==> src/rtl/serial_adder_pkg.sv <==
// serial_adder_pkg: shared state encoding, width limit and counter sizing for serial_adder
package serial_adder_pkg;
  typedef enum logic [1:0] {
    IDLE  = 2'd0,
    SHIFT = 2'd1,
    DONE  = 2'd2
  } state_t;
  localparam int MAX_WIDTH = 32;
  function automatic int cnt_width(input int w);
    return $clog2(w + 1);
  endfunction
endpackage

==> src/rtl/serial_adder_fa_cell.sv <==
// fa_cell: combinational one-bit full adder
module fa_cell (
  input  logic x,
  input  logic y,
  input  logic ci,
  output logic s,
  output logic co
);
  assign s  = x ^ y ^ ci;
  assign co = (x & y) | (x & ci) | (y & ci);
endmodule

==> src/rtl/serial_adder.sv <==
// serial_adder: bit-serial adder, one fa_cell reused LSB-first; SERIAL_ADDER_SUBTRACT_EN adds a sub port.
module serial_adder
  import serial_adder_pkg::*;
#(
  parameter int WIDTH = 8
) (
  input  logic             clk,
  input  logic             rst_n,
  input  logic             start,
  input  logic [WIDTH-1:0] a,
  input  logic [WIDTH-1:0] b,
`ifdef SERIAL_ADDER_SUBTRACT_EN
  input  logic             sub,
`endif
  output logic             busy,
  output logic             done,
  output logic [WIDTH-1:0] sum,
  output logic             c_out
);
  localparam int CW = cnt_width(WIDTH);
  state_t state;
  logic [WIDTH-1:0] a_sr, b_sr, acc, acc_nx;
  logic [CW-1:0] cnt;
  logic carry, s, co, b_bit, cin0, accept, last;
`ifdef SERIAL_ADDER_SUBTRACT_EN
  logic sub_r;
  assign cin0  = sub;
  assign b_bit = b_sr[0] ^ sub_r;
  always_ff @(posedge clk)
    if (!rst_n) sub_r <= 1'b0;
    else if (accept) sub_r <= sub;
`else
  assign cin0  = 1'b0;
  assign b_bit = b_sr[0];
`endif
  assign busy   = state == SHIFT;
  assign done   = state == DONE;
  assign accept = start && state != SHIFT;
  assign last   = cnt == CW'(WIDTH - 1);
  assign acc_nx = WIDTH'({s, acc} >> 1);
  fa_cell u_fa (.x(a_sr[0]), .y(b_bit), .ci(carry), .s(s), .co(co));
  always_ff @(posedge clk) begin
    if (!rst_n) begin
      state <= IDLE;
      a_sr  <= '0;
      b_sr  <= '0;
      acc   <= '0;
      cnt   <= '0;
      carry <= 1'b0;
      sum   <= '0;
      c_out <= 1'b0;
    end else if (accept) begin
      state <= SHIFT;
      a_sr  <= a;
      b_sr  <= b;
      carry <= cin0;
      cnt   <= '0;
    end else if (busy) begin
      a_sr  <= a_sr >> 1;
      b_sr  <= b_sr >> 1;
      acc   <= acc_nx;
      carry <= co;
      cnt   <= cnt + 1'b1;
      if (last) begin
        sum   <= acc_nx;
        c_out <= co;
        state <= DONE;
      end
    end else begin
      state <= IDLE;
    end
  end
endmodule

==> config.mk <==
export PLATFORM = asap7
export DESIGN_NAME = serial_adder
export DESIGN_NICKNAME = d
export VERILOG_FILES = /design/src/rtl/serial_adder_pkg.sv /design/src/rtl/serial_adder_fa_cell.sv /design/src/rtl/serial_adder.sv
export SDC_FILE = /design/constraint.sdc
export NUM_CORES = 1
export LEC_CHECK = 0
export BUFFER_PORTS_ARGS = -buffer_cell BUFx2_ASAP7_75t_R
export CAP_MARGIN = 15
export CORE_ASPECT_RATIO = 1.5
export CORE_MARGIN = 1
export CORE_UTILIZATION = 30
export CORNER = TC
export DETAILED_ROUTE_END_ITERATION = 10
export GPL_TIMING_DRIVEN = 1
export HOLD_SLACK_MARGIN = 6.0
export SLEW_MARGIN = 20
export SYNTH_ARGS = -nofsm -noshare
export SYNTH_HDL_FRONTEND = slang
export SYNTH_SLANG_ARGS = --single-unit
==> constraint.sdc <==
# times in ps, capacitances in fF
create_clock -name clk -period 260 [get_ports clk]
set_input_delay 0 -clock clk [delete_from_list [all_inputs] [get_ports clk]]
set_output_delay 0 -clock clk [all_outputs]
set_load 2 [all_outputs]
==> impl_metrics.ini, run 1 <==
[pwr]
p_int_uw = 277
ir_drop_mv = 2.95
leakagePower_uw = 0.0275
p_per_area_nw_per_um2 = 11500
clkPwrFrac_pct = 32.4
pwr-share-seq_pct = 52.9
switchingPower_uw = 89.3
p_sw_share_pct = 24.4
combPwrFrac_pct = 14.7

[floorplanning]
die_h_um = 13.2
die_w_um = 9.48
fp.dieArea_um2 = 125
core_um2 = 82.5
placementRows = 41
pin_count = 30
initial_utilization_pct = 30.6

[synthesis]
synth.most_common_cell = DFFHQNx1
yosys_most_used_dff = DFFHQNx1
synth_seq_cells = 39
yosysWarnings = 1
yosysUniqueCellTypes = 19
synthTopCellsByArea = DFFHQNx1 (45%), OA211x2 (15%), NAND2x1 (8.3%)
syn_inst = 198
async_flop_share_pct = 0
synth_top_area_share_pct = 45.1
synth.avg_cell_area_um2 = 0.127
yosysSeqAreaShare_pct = 45.1
synth_common_cells = DFFHQNx1 (39), OA211x2 (32), INVx1 (26)
synth_nets = 218
synth_area_leader_cell = DFFHQNx1
synth_area_um2 = 25.2

[clock_tree]
postCtsSetupBuffers = 0
cts_tree = built
clock_path_buffers = 2
clock-sinks = 39
cts_buffers = 5
clkTransAtPathRegs_ps = 24
cts_root_buffer = BUFx4
clk_latency_ps = 56
h-tree-depth = 2

[setup_path]
timing.rr.start = cnt[1]
path_class = flop to primary output
ff2ff_path_depth = 5
cp_data_arrival_time_ps = 247
timing.rr.end = sum[1]
endpoint_kind = primary output
rrSetupSlack_ps = 21
startpoint_type = flop
worstPathRequired_ps = 260
crit_fanout = 15

[final_layout]
fin_util_pct = 38.4
final_area_um2 = 31.7
num-nets-final = 267
final_cells = 330
area_delta_synth_final_pct = 25.8
n_antenna_cell = 0
drive_above_1_share_pct = 44.0

[grt]
grt_max_degree = 40
grt_pass1_wl_um = 717
grt-ovfl-total = 0
grt_pass1_vias = 1701
gr-usage-all-layers_pct = 4.33

[placed_design]
place_ws_ps = 20.1
dpl.cell_count = 303
hpwl_um = 285
placed_area_um2 = 29.4
place.gp.congestion = 0.504
io_buffers = 29

[sta]
worst_slew_pin_slew_ps = 116
rsz0062_at_grt = no
tns_ps = 0
min_period_ps = 247
hold_viol_final = 0
fin_skew_ps = 3.67
post-route-period-util_pct = 94.9
setup_viol = 0
max_freq_mhz = 4050
slew_headroom_pct = 63.9
fin_ws_ps = 13.3
drv_slew = 0

[drt]
antenna_left = 0
wl_m3_um = 192
vias = 1710
drc = 0
drt_iter0_drc = 41
vias_per_cell = 5.18
drt-m2-wl_um = 168
wire_per_inst_um = 1.23
dr.pass1.iters = 3
wl_m4_um = 31
routed_wirelength_um = 407

[hold_path]
hp-start = b[6]
hold_class = primary input to flop
hold_depth = 4
hold_end = b_sr[6]

[run]
maxCapViolCount = 0

[outcome]
status = finished, final reports clean
## critical path: stages, from the launching register on
cell      delay, ps
DFFHQNx1         56
BUFx3            31
NAND2x1          22
INVx3            21
BUFx6f           30
BUFx2            26
## routing by layer
metal	vias up	track usage (%)	share of wire [%]
M1	754	-	-
M2	877	9.30	41
M3	61	8.30	47
M4	18	2.08	7.6
M5	0	1.67	3.4
M6	0	0	0
M7	-	0	0
## power by group through the flow
stage / logic, uW / registers [uW] / clock network (uW)
global placement: 49.4 / 201 / 0
global route: 57.2 / 194 / 127
detailed placement: 49.5 / 201 / 0
CTS: 54.2 / 193 / 122
finish: 53.8 / 193 / 119
floorplan: 40.3 / 200 / 0
## through the flow
step,power [uW],hold WS [ps]
detailed placement,250,39.6
CTS,370,6.61
global route,378,6.72
global placement,250,39.4
floorplan,241,22.2
finish,366,7.88
## placed cells by master, fill, tap and decap left out, drive strengths merged
cell type,netlist,routed
AND2,5,5
AND3,7,7
AO21,23,23
BUF,14,63
DFFHQN,39,39
FA,1,1
INV,28,29
NAND2,24,24
NOR2,14,14
OA21,5,5
OA211,32,32
OAI21,2,2
OR2,1,1
OR3,1,1
OR4,1,1
OR5,1,1
## worst max path at each step
stage,slack [ps],to,startpoint
2_1_floorplan,33,sum[4],cnt[0]
3_3_place_gp,23,sum[0],cnt[1]
3_5_place_dp,20,sum[1],cnt[1]
4_1_cts,9,busy,state[1]
5_1_grt,1,busy,state[1]
6_report,13,busy,state[1]
## cells by family after synthesis
group           count (synthesis)  synth area share [%]
flops                          39                  45.1
simple gates                   54                  18.9
buf+inv                        42                  9.43
compound gates                 62                  25.7
fa+ha+maj                       1                 0.810
## cell type report
cell class	count	area, um2
inverters	28	1.27
fillers	429	50.8
repair buffers	56	4.32
multi-input cells	117	11.5
clock buffers	7	0.831
well taps	82	2.39
flip-flops and latches	39	11.4
clock inverters	1	0.0729
## sequential cells by signal, summed over array words and instances, names as in the netlist
name / count
sum: 8
a_sr: 8
cnt: 4
b_sr: 8
state: 2
carry: 1
acc: 7
c_out: 1
## timing repair
action / CTS / global route
hold buffers: 19 / 0
gates resized for setup: 0 / 1
hold endpoints to repair: 15 / 0
endpoints found under the setup margin: 0 / 1
Power figures use the tool's default switching activity.
==> run 2: changes to the inputs <==
--- a/config.mk
+++ b/config.mk
@@ -14,6 +14,7 @@
 export DETAILED_ROUTE_END_ITERATION = 10
 export GPL_TIMING_DRIVEN = 1
 export HOLD_SLACK_MARGIN = 6.0
+export PLACE_DENSITY = 0.55
 export SLEW_MARGIN = 20
 export SYNTH_ARGS = -nofsm -noshare
 export SYNTH_HDL_FRONTEND = slang
==> impl_metrics.ini, run 2 (synthesis results as in run 1) <==
[clock_tree]
clkTransAtPathRegs_ps = 26
clock-sinks = 39
cts_tree = built
ctsHoldBuffers = 21
cts_buffers = 5
h-tree-depth = 2
clock_path_buffers = 2
cts_root_buffer = BUFx4
postCtsSetupBuffers = 0
clk_latency_ps = 57
ctsResizeCount = 0

[floorplanning]
initial_utilization_pct = 30.6
placementRows = 41
die_w_um = 9.48
pin_count = 30
die_h_um = 13.2
fp.dieArea_um2 = 125
core_um2 = 82.5

[placed_design]
hpwl_um = 283
place.gp.congestion = 0.494
io_buffers = 29
dpl.cell_count = 304

[sta]
hold_viol_final = 0
post-route-period-util_pct = 93.9
max_freq_mhz = 4090
worst_slew_pin_slew_ps = 111
setup_viol = 0
drv_slew = 0
fin_skew_ps = 3.73
tns_ps = 0
rsz0062_at_grt = no
min_period_ps = 244
slew_headroom_pct = 65.3

[setup_path]
cp_data_arrival_time_ps = 244
cp_num_cells = 5
crit_buf_inv = 4
cp_top_family = buffers and inverters
crit_chain = BUFx3 -> NAND2x1 -> INVx2 -> BUFx6f -> BUFx2
worstPathRequired_ps = 260
slowest_stage = DFFHQNx1
crit_fanout = 10
timing.rr.end = sum[7]
startpoint_type = flop
timing.rr.start = cnt[1]
max_stage_delay_ps = 57
endpoint_kind = primary output
rrSetupSlack_ps = 25
path_class = flop to primary output
ff2ff_path_depth = 5

[grt]
gr-usage-all-layers_pct = 4.47
grt-ovfl-total = 0
grt_pass1_wl_um = 735
grt_max_degree = 40
grt_pass1_vias = 1787

[drt]
drc = 0
dr.pass1.iters = 3
routed_wirelength_um = 420
vias_per_cell = 5.20
antenna_left = 0
wire_per_inst_um = 1.26
drt_iter0_drc = 53
vias = 1738

[hold_path]
hp-start = b[6]
hold_end = b_sr[6]
hold_class = primary input to flop
hold_depth = 4

[final_layout]
num-nets-final = 271
area_delta_synth_final_pct = 27.9
n_antenna_cell = 0
layout_common_cells = BUFx2 (51), DFFHQNx1 (39), OA211x2 (32), INVx1 (26), NAND2x1 (24)
final_common_cell = BUFx2
final_cells = 334
drive_above_1_share_pct = 44.8
top_regs = a_sr (8), b_sr (8), sum (8)

[pwr]
p_int_uw = 295
p_sw_share_pct = 24.1
switchingPower_uw = 93.5
pwr-share-seq_pct = 49.8
leakagePower_uw = 0.0283
ir_drop_mv = 3.05
clkPwrFrac_pct = 35.9
p_per_area_nw_per_um2 = 12000
combPwrFrac_pct = 14.3

[run]
maxCapViolCount = 0

[outcome]
status = finished, final reports clean
## run 2: cell count changes in the layout (fill, tap and decap cells not counted)
cell and change:
INVx2 +1, BUFx4f -1, BUFx24 +1, BUFx10 -1, BUFx6f +1, BUFx2 +3
## run 2: worst max-delay path by stage
stage                   from  endpoint  slack (ps)
floorplan             cnt[0]    sum[4]          33
global placement      cnt[1]     c_out          29
detailed placement    cnt[1]    sum[7]          27
CTS                 state[1]      busy          15
global route        state[1]      busy           3
finish              state[1]      busy          16
## run 2: metrics by stage
step / instance area (um2) / utilization [%] / setup WS, ps / power (uW) / hold slack, ps
floorplan: 25.2 / - / 32.7 / 241 / 22.2
CTS: 32.2 / 39.0 / 15.4 / 391 / 7.00
global placement: 29.6 / 35.8 / 29.5 / 251 / 39.5
finish: 32.3 / 39.1 / 15.8 / 388 / 7.93
global route: 32.3 / 39.1 / 2.78 / 400 / 6.07
detailed placement: 29.6 / 35.8 / 26.7 / 251 / 40.1
## run 2: worst register-to-register path, stage delays in order (launching register included)
cell and delay, ps:
DFFHQNx1 63, OR2x2 33, OR5x1 51, BUFx6f 28, NAND2x1 21, OA211x2 27
## run 2: layout make-up
| class | count | area (um2) |
|---|---|---|
| fill | 425 | 50.2 |
| multi-input combinational | 117 | 11.5 |
| sequential | 39 | 11.4 |
| timing repair buffer | 60 | 4.68 |
| tap | 82 | 2.39 |
| inverter | 28 | 1.25 |
| clock buffer | 6 | 0.948 |
| clock inverter | 2 | 0.146 |
## run 2: per-layer routing
layer | global-route usage [%] | up-vias | routed length, um
M1 | - | 762 | -
M7 | 0 | - | 0
M6 | 0 | 0 | 0
M4 | 2.35 | 12 | 32
M3 | 9.00 | 47 | 203
M2 | 8.95 | 917 | 171
M5 | 1.64 | 0 | 12
## run 2: power by group through the flow
stage / Sequential [uW] / Clock, uW / Combinational [uW]
after floorplan: 200 / 0 / 40.3
after global placement: 201 / 0 / 50.4
after detailed placement: 201 / 0 / 50.4
after CTS: 194 / 142 / 55.8
after global routing: 194 / 147 / 58.8
final: 193 / 139 / 55.5
==> run 3: changes to the inputs <==
--- a/config.mk
+++ b/config.mk
@@ -5,7 +5,7 @@
 export SDC_FILE = /design/constraint.sdc
 export NUM_CORES = 1
 export LEC_CHECK = 0
-export BUFFER_PORTS_ARGS = -buffer_cell BUFx2_ASAP7_75t_R
+export BUFFER_PORTS_ARGS = -buffer_cell BUFx4_ASAP7_75t_R
 export CAP_MARGIN = 15
 export CORE_ASPECT_RATIO = 1.5
 export CORE_MARGIN = 1
==> impl_metrics.ini, run 3 (synthesis results as in run 1) <==
[drt]
routed_wirelength_um = 419
wl_m4_um = 32
wire_per_inst_um = 1.27
vias = 1707
dr.pass1.iters = 4
vias_per_cell = 5.19
wl_m3_um = 203
drt-m2-wl_um = 170
drc = 0
antenna_left = 0
drt_iter0_drc = 24

[final_layout]
final_cells = 329
n_fill_cell = 415
area_delta_synth_final_pct = 28.6
drive_above_1_share_pct = 43.7
layout_common_cells = DFFHQNx1 (39), BUFx4 (34), OA211x2 (32), INVx1 (26), NAND2x1 (24)
num-nets-final = 266
top_regs = a_sr (8), b_sr (8), sum (8)
final_common_cell = DFFHQNx1
n_antenna_cell = 0

[grt]
groute.layer.m2.usage_pct = 9.64
m4_usage_pct = 2.25
grt.busiest_layer = M2
grt-ovfl-total = 0
grt_pass1_vias = 1720
grt_max_degree = 40
grtUsagem3_pct = 8.54
grt_pass1_wl_um = 741
gr-usage-all-layers_pct = 4.47

[clock_tree]
clk_latency_ps = 55
ctsResizeCount = 0
cts_tree = built
cts_buffers = 5
postCtsSetupBuffers = 0
clock-sinks = 39
ctsHoldBuffers = 19
cts_root_buffer = BUFx4
clkTransAtPathRegs_ps = 22
clock_path_buffers = 2
h-tree-depth = 2

[sta]
max_freq_mhz = 4050
drv_slew = 0
slew_headroom_pct = 77.5
setup_viol = 0
worst_slew_pin_slew_ps = 71.9
min_period_ps = 247
rsz0062_at_grt = no
tns_ps = 0
fin_skew_ps = 2.50
hold_viol_final = 0
post-route-period-util_pct = 94.9

[run]
maxCapViolCount = 0

[floorplanning]
core_um2 = 82.5
initial_utilization_pct = 30.6
pin_count = 30
placementRows = 41
die_h_um = 13.2
die_w_um = 9.48
fp.dieArea_um2 = 125

[setup_path]
crit_fanout = 11
worstPathRequired_ps = 260
path_class = flop to primary output
endpoint_kind = primary output
startpoint_type = flop
cp_data_arrival_time_ps = 247

[pwr]
combPwrFrac_pct = 15.8
pwr-share-seq_pct = 53.8
switchingPower_uw = 86.8
p_sw_share_pct = 24.2
design_power_total_uw = 360
p_int_uw = 273
ir_drop_mv = 3.24
clkPwrFrac_pct = 30.4
p_per_area_nw_per_um2 = 11100
leakagePower_uw = 0.0292

[placed_design]
dpl.cell_count = 302
hpwl_um = 283
place.gp.congestion = 0.491
io_buffers = 29

[hold_path]
hold_class = primary input to flop

[outcome]
status = finished, final reports clean
## run 3: power groups by stage
stage / registers, uW / logic [uW] / clock network, uW
2_1_floorplan: 200 / 40.3 / 0
3_3_place_gp: 201 / 52.5 / 0
3_5_place_dp: 201 / 52.5 / 0
4_1_cts: 194 / 57.2 / 112
5_1_grt: 194 / 60.4 / 117
6_report: 193 / 56.7 / 109
## run 3: final cells by class
cell class,instances,area (um2),area share (%)
Multi-Input combinational cell,117,11.5,35.3
Sequential cell,39,11.4,35.1
Timing Repair Buffer,55,5.13,15.8
Tap cell,82,2.39,7.37
Inverter,28,1.25,3.87
Clock buffer,8,0.816,2.52
## run 3: critical path: stages (launching register included)
cell,delay (ps)
DFFHQNx1,70
INVx2,14
NAND2x1,19
INVx2,26
BUFx6f,31
BUFx4,30
## run 3: final timing paths
| check | from | to | slack [ps] | cells past startpoint |
|---|---|---|---|---|
| worst min register to register | cnt[2] | cnt[2] | 67 | 2 |
| worst max-delay path | state[0] | busy | 13 | 5 |
| worst min-delay path | start | state[0] | 9 | 2 |
| worst max register to register | cnt[1] | sum[7] | 28 | 5 |
## run 3: layer usage
metal | share of wire (%) | vias up
M7 | 0 | -
M6 | 0 | 0
M5 | 2.9 | 0
M4 | 7.6 | 13
M3 | 48 | 57
M2 | 41 | 885
M1 | - | 752
## run 3: per-stage QoR
stage / setup WS (ps) / hold WS (ps) / utilization, % / cell area, um2
3_3_place_gp: 29.4 / 47.2 / 36.6 / 30.2
5_1_grt: 3.52 / 9.05 / 39.3 / 32.4
4_1_cts: 12.7 / 8.44 / 39.3 / 32.4
2_1_floorplan: 32.7 / 22.2 / - / 25.2
3_5_place_dp: 27.0 / 47.5 / 36.6 / 30.2
6_report: 13.3 / 9.21 / 39.3 / 32.4
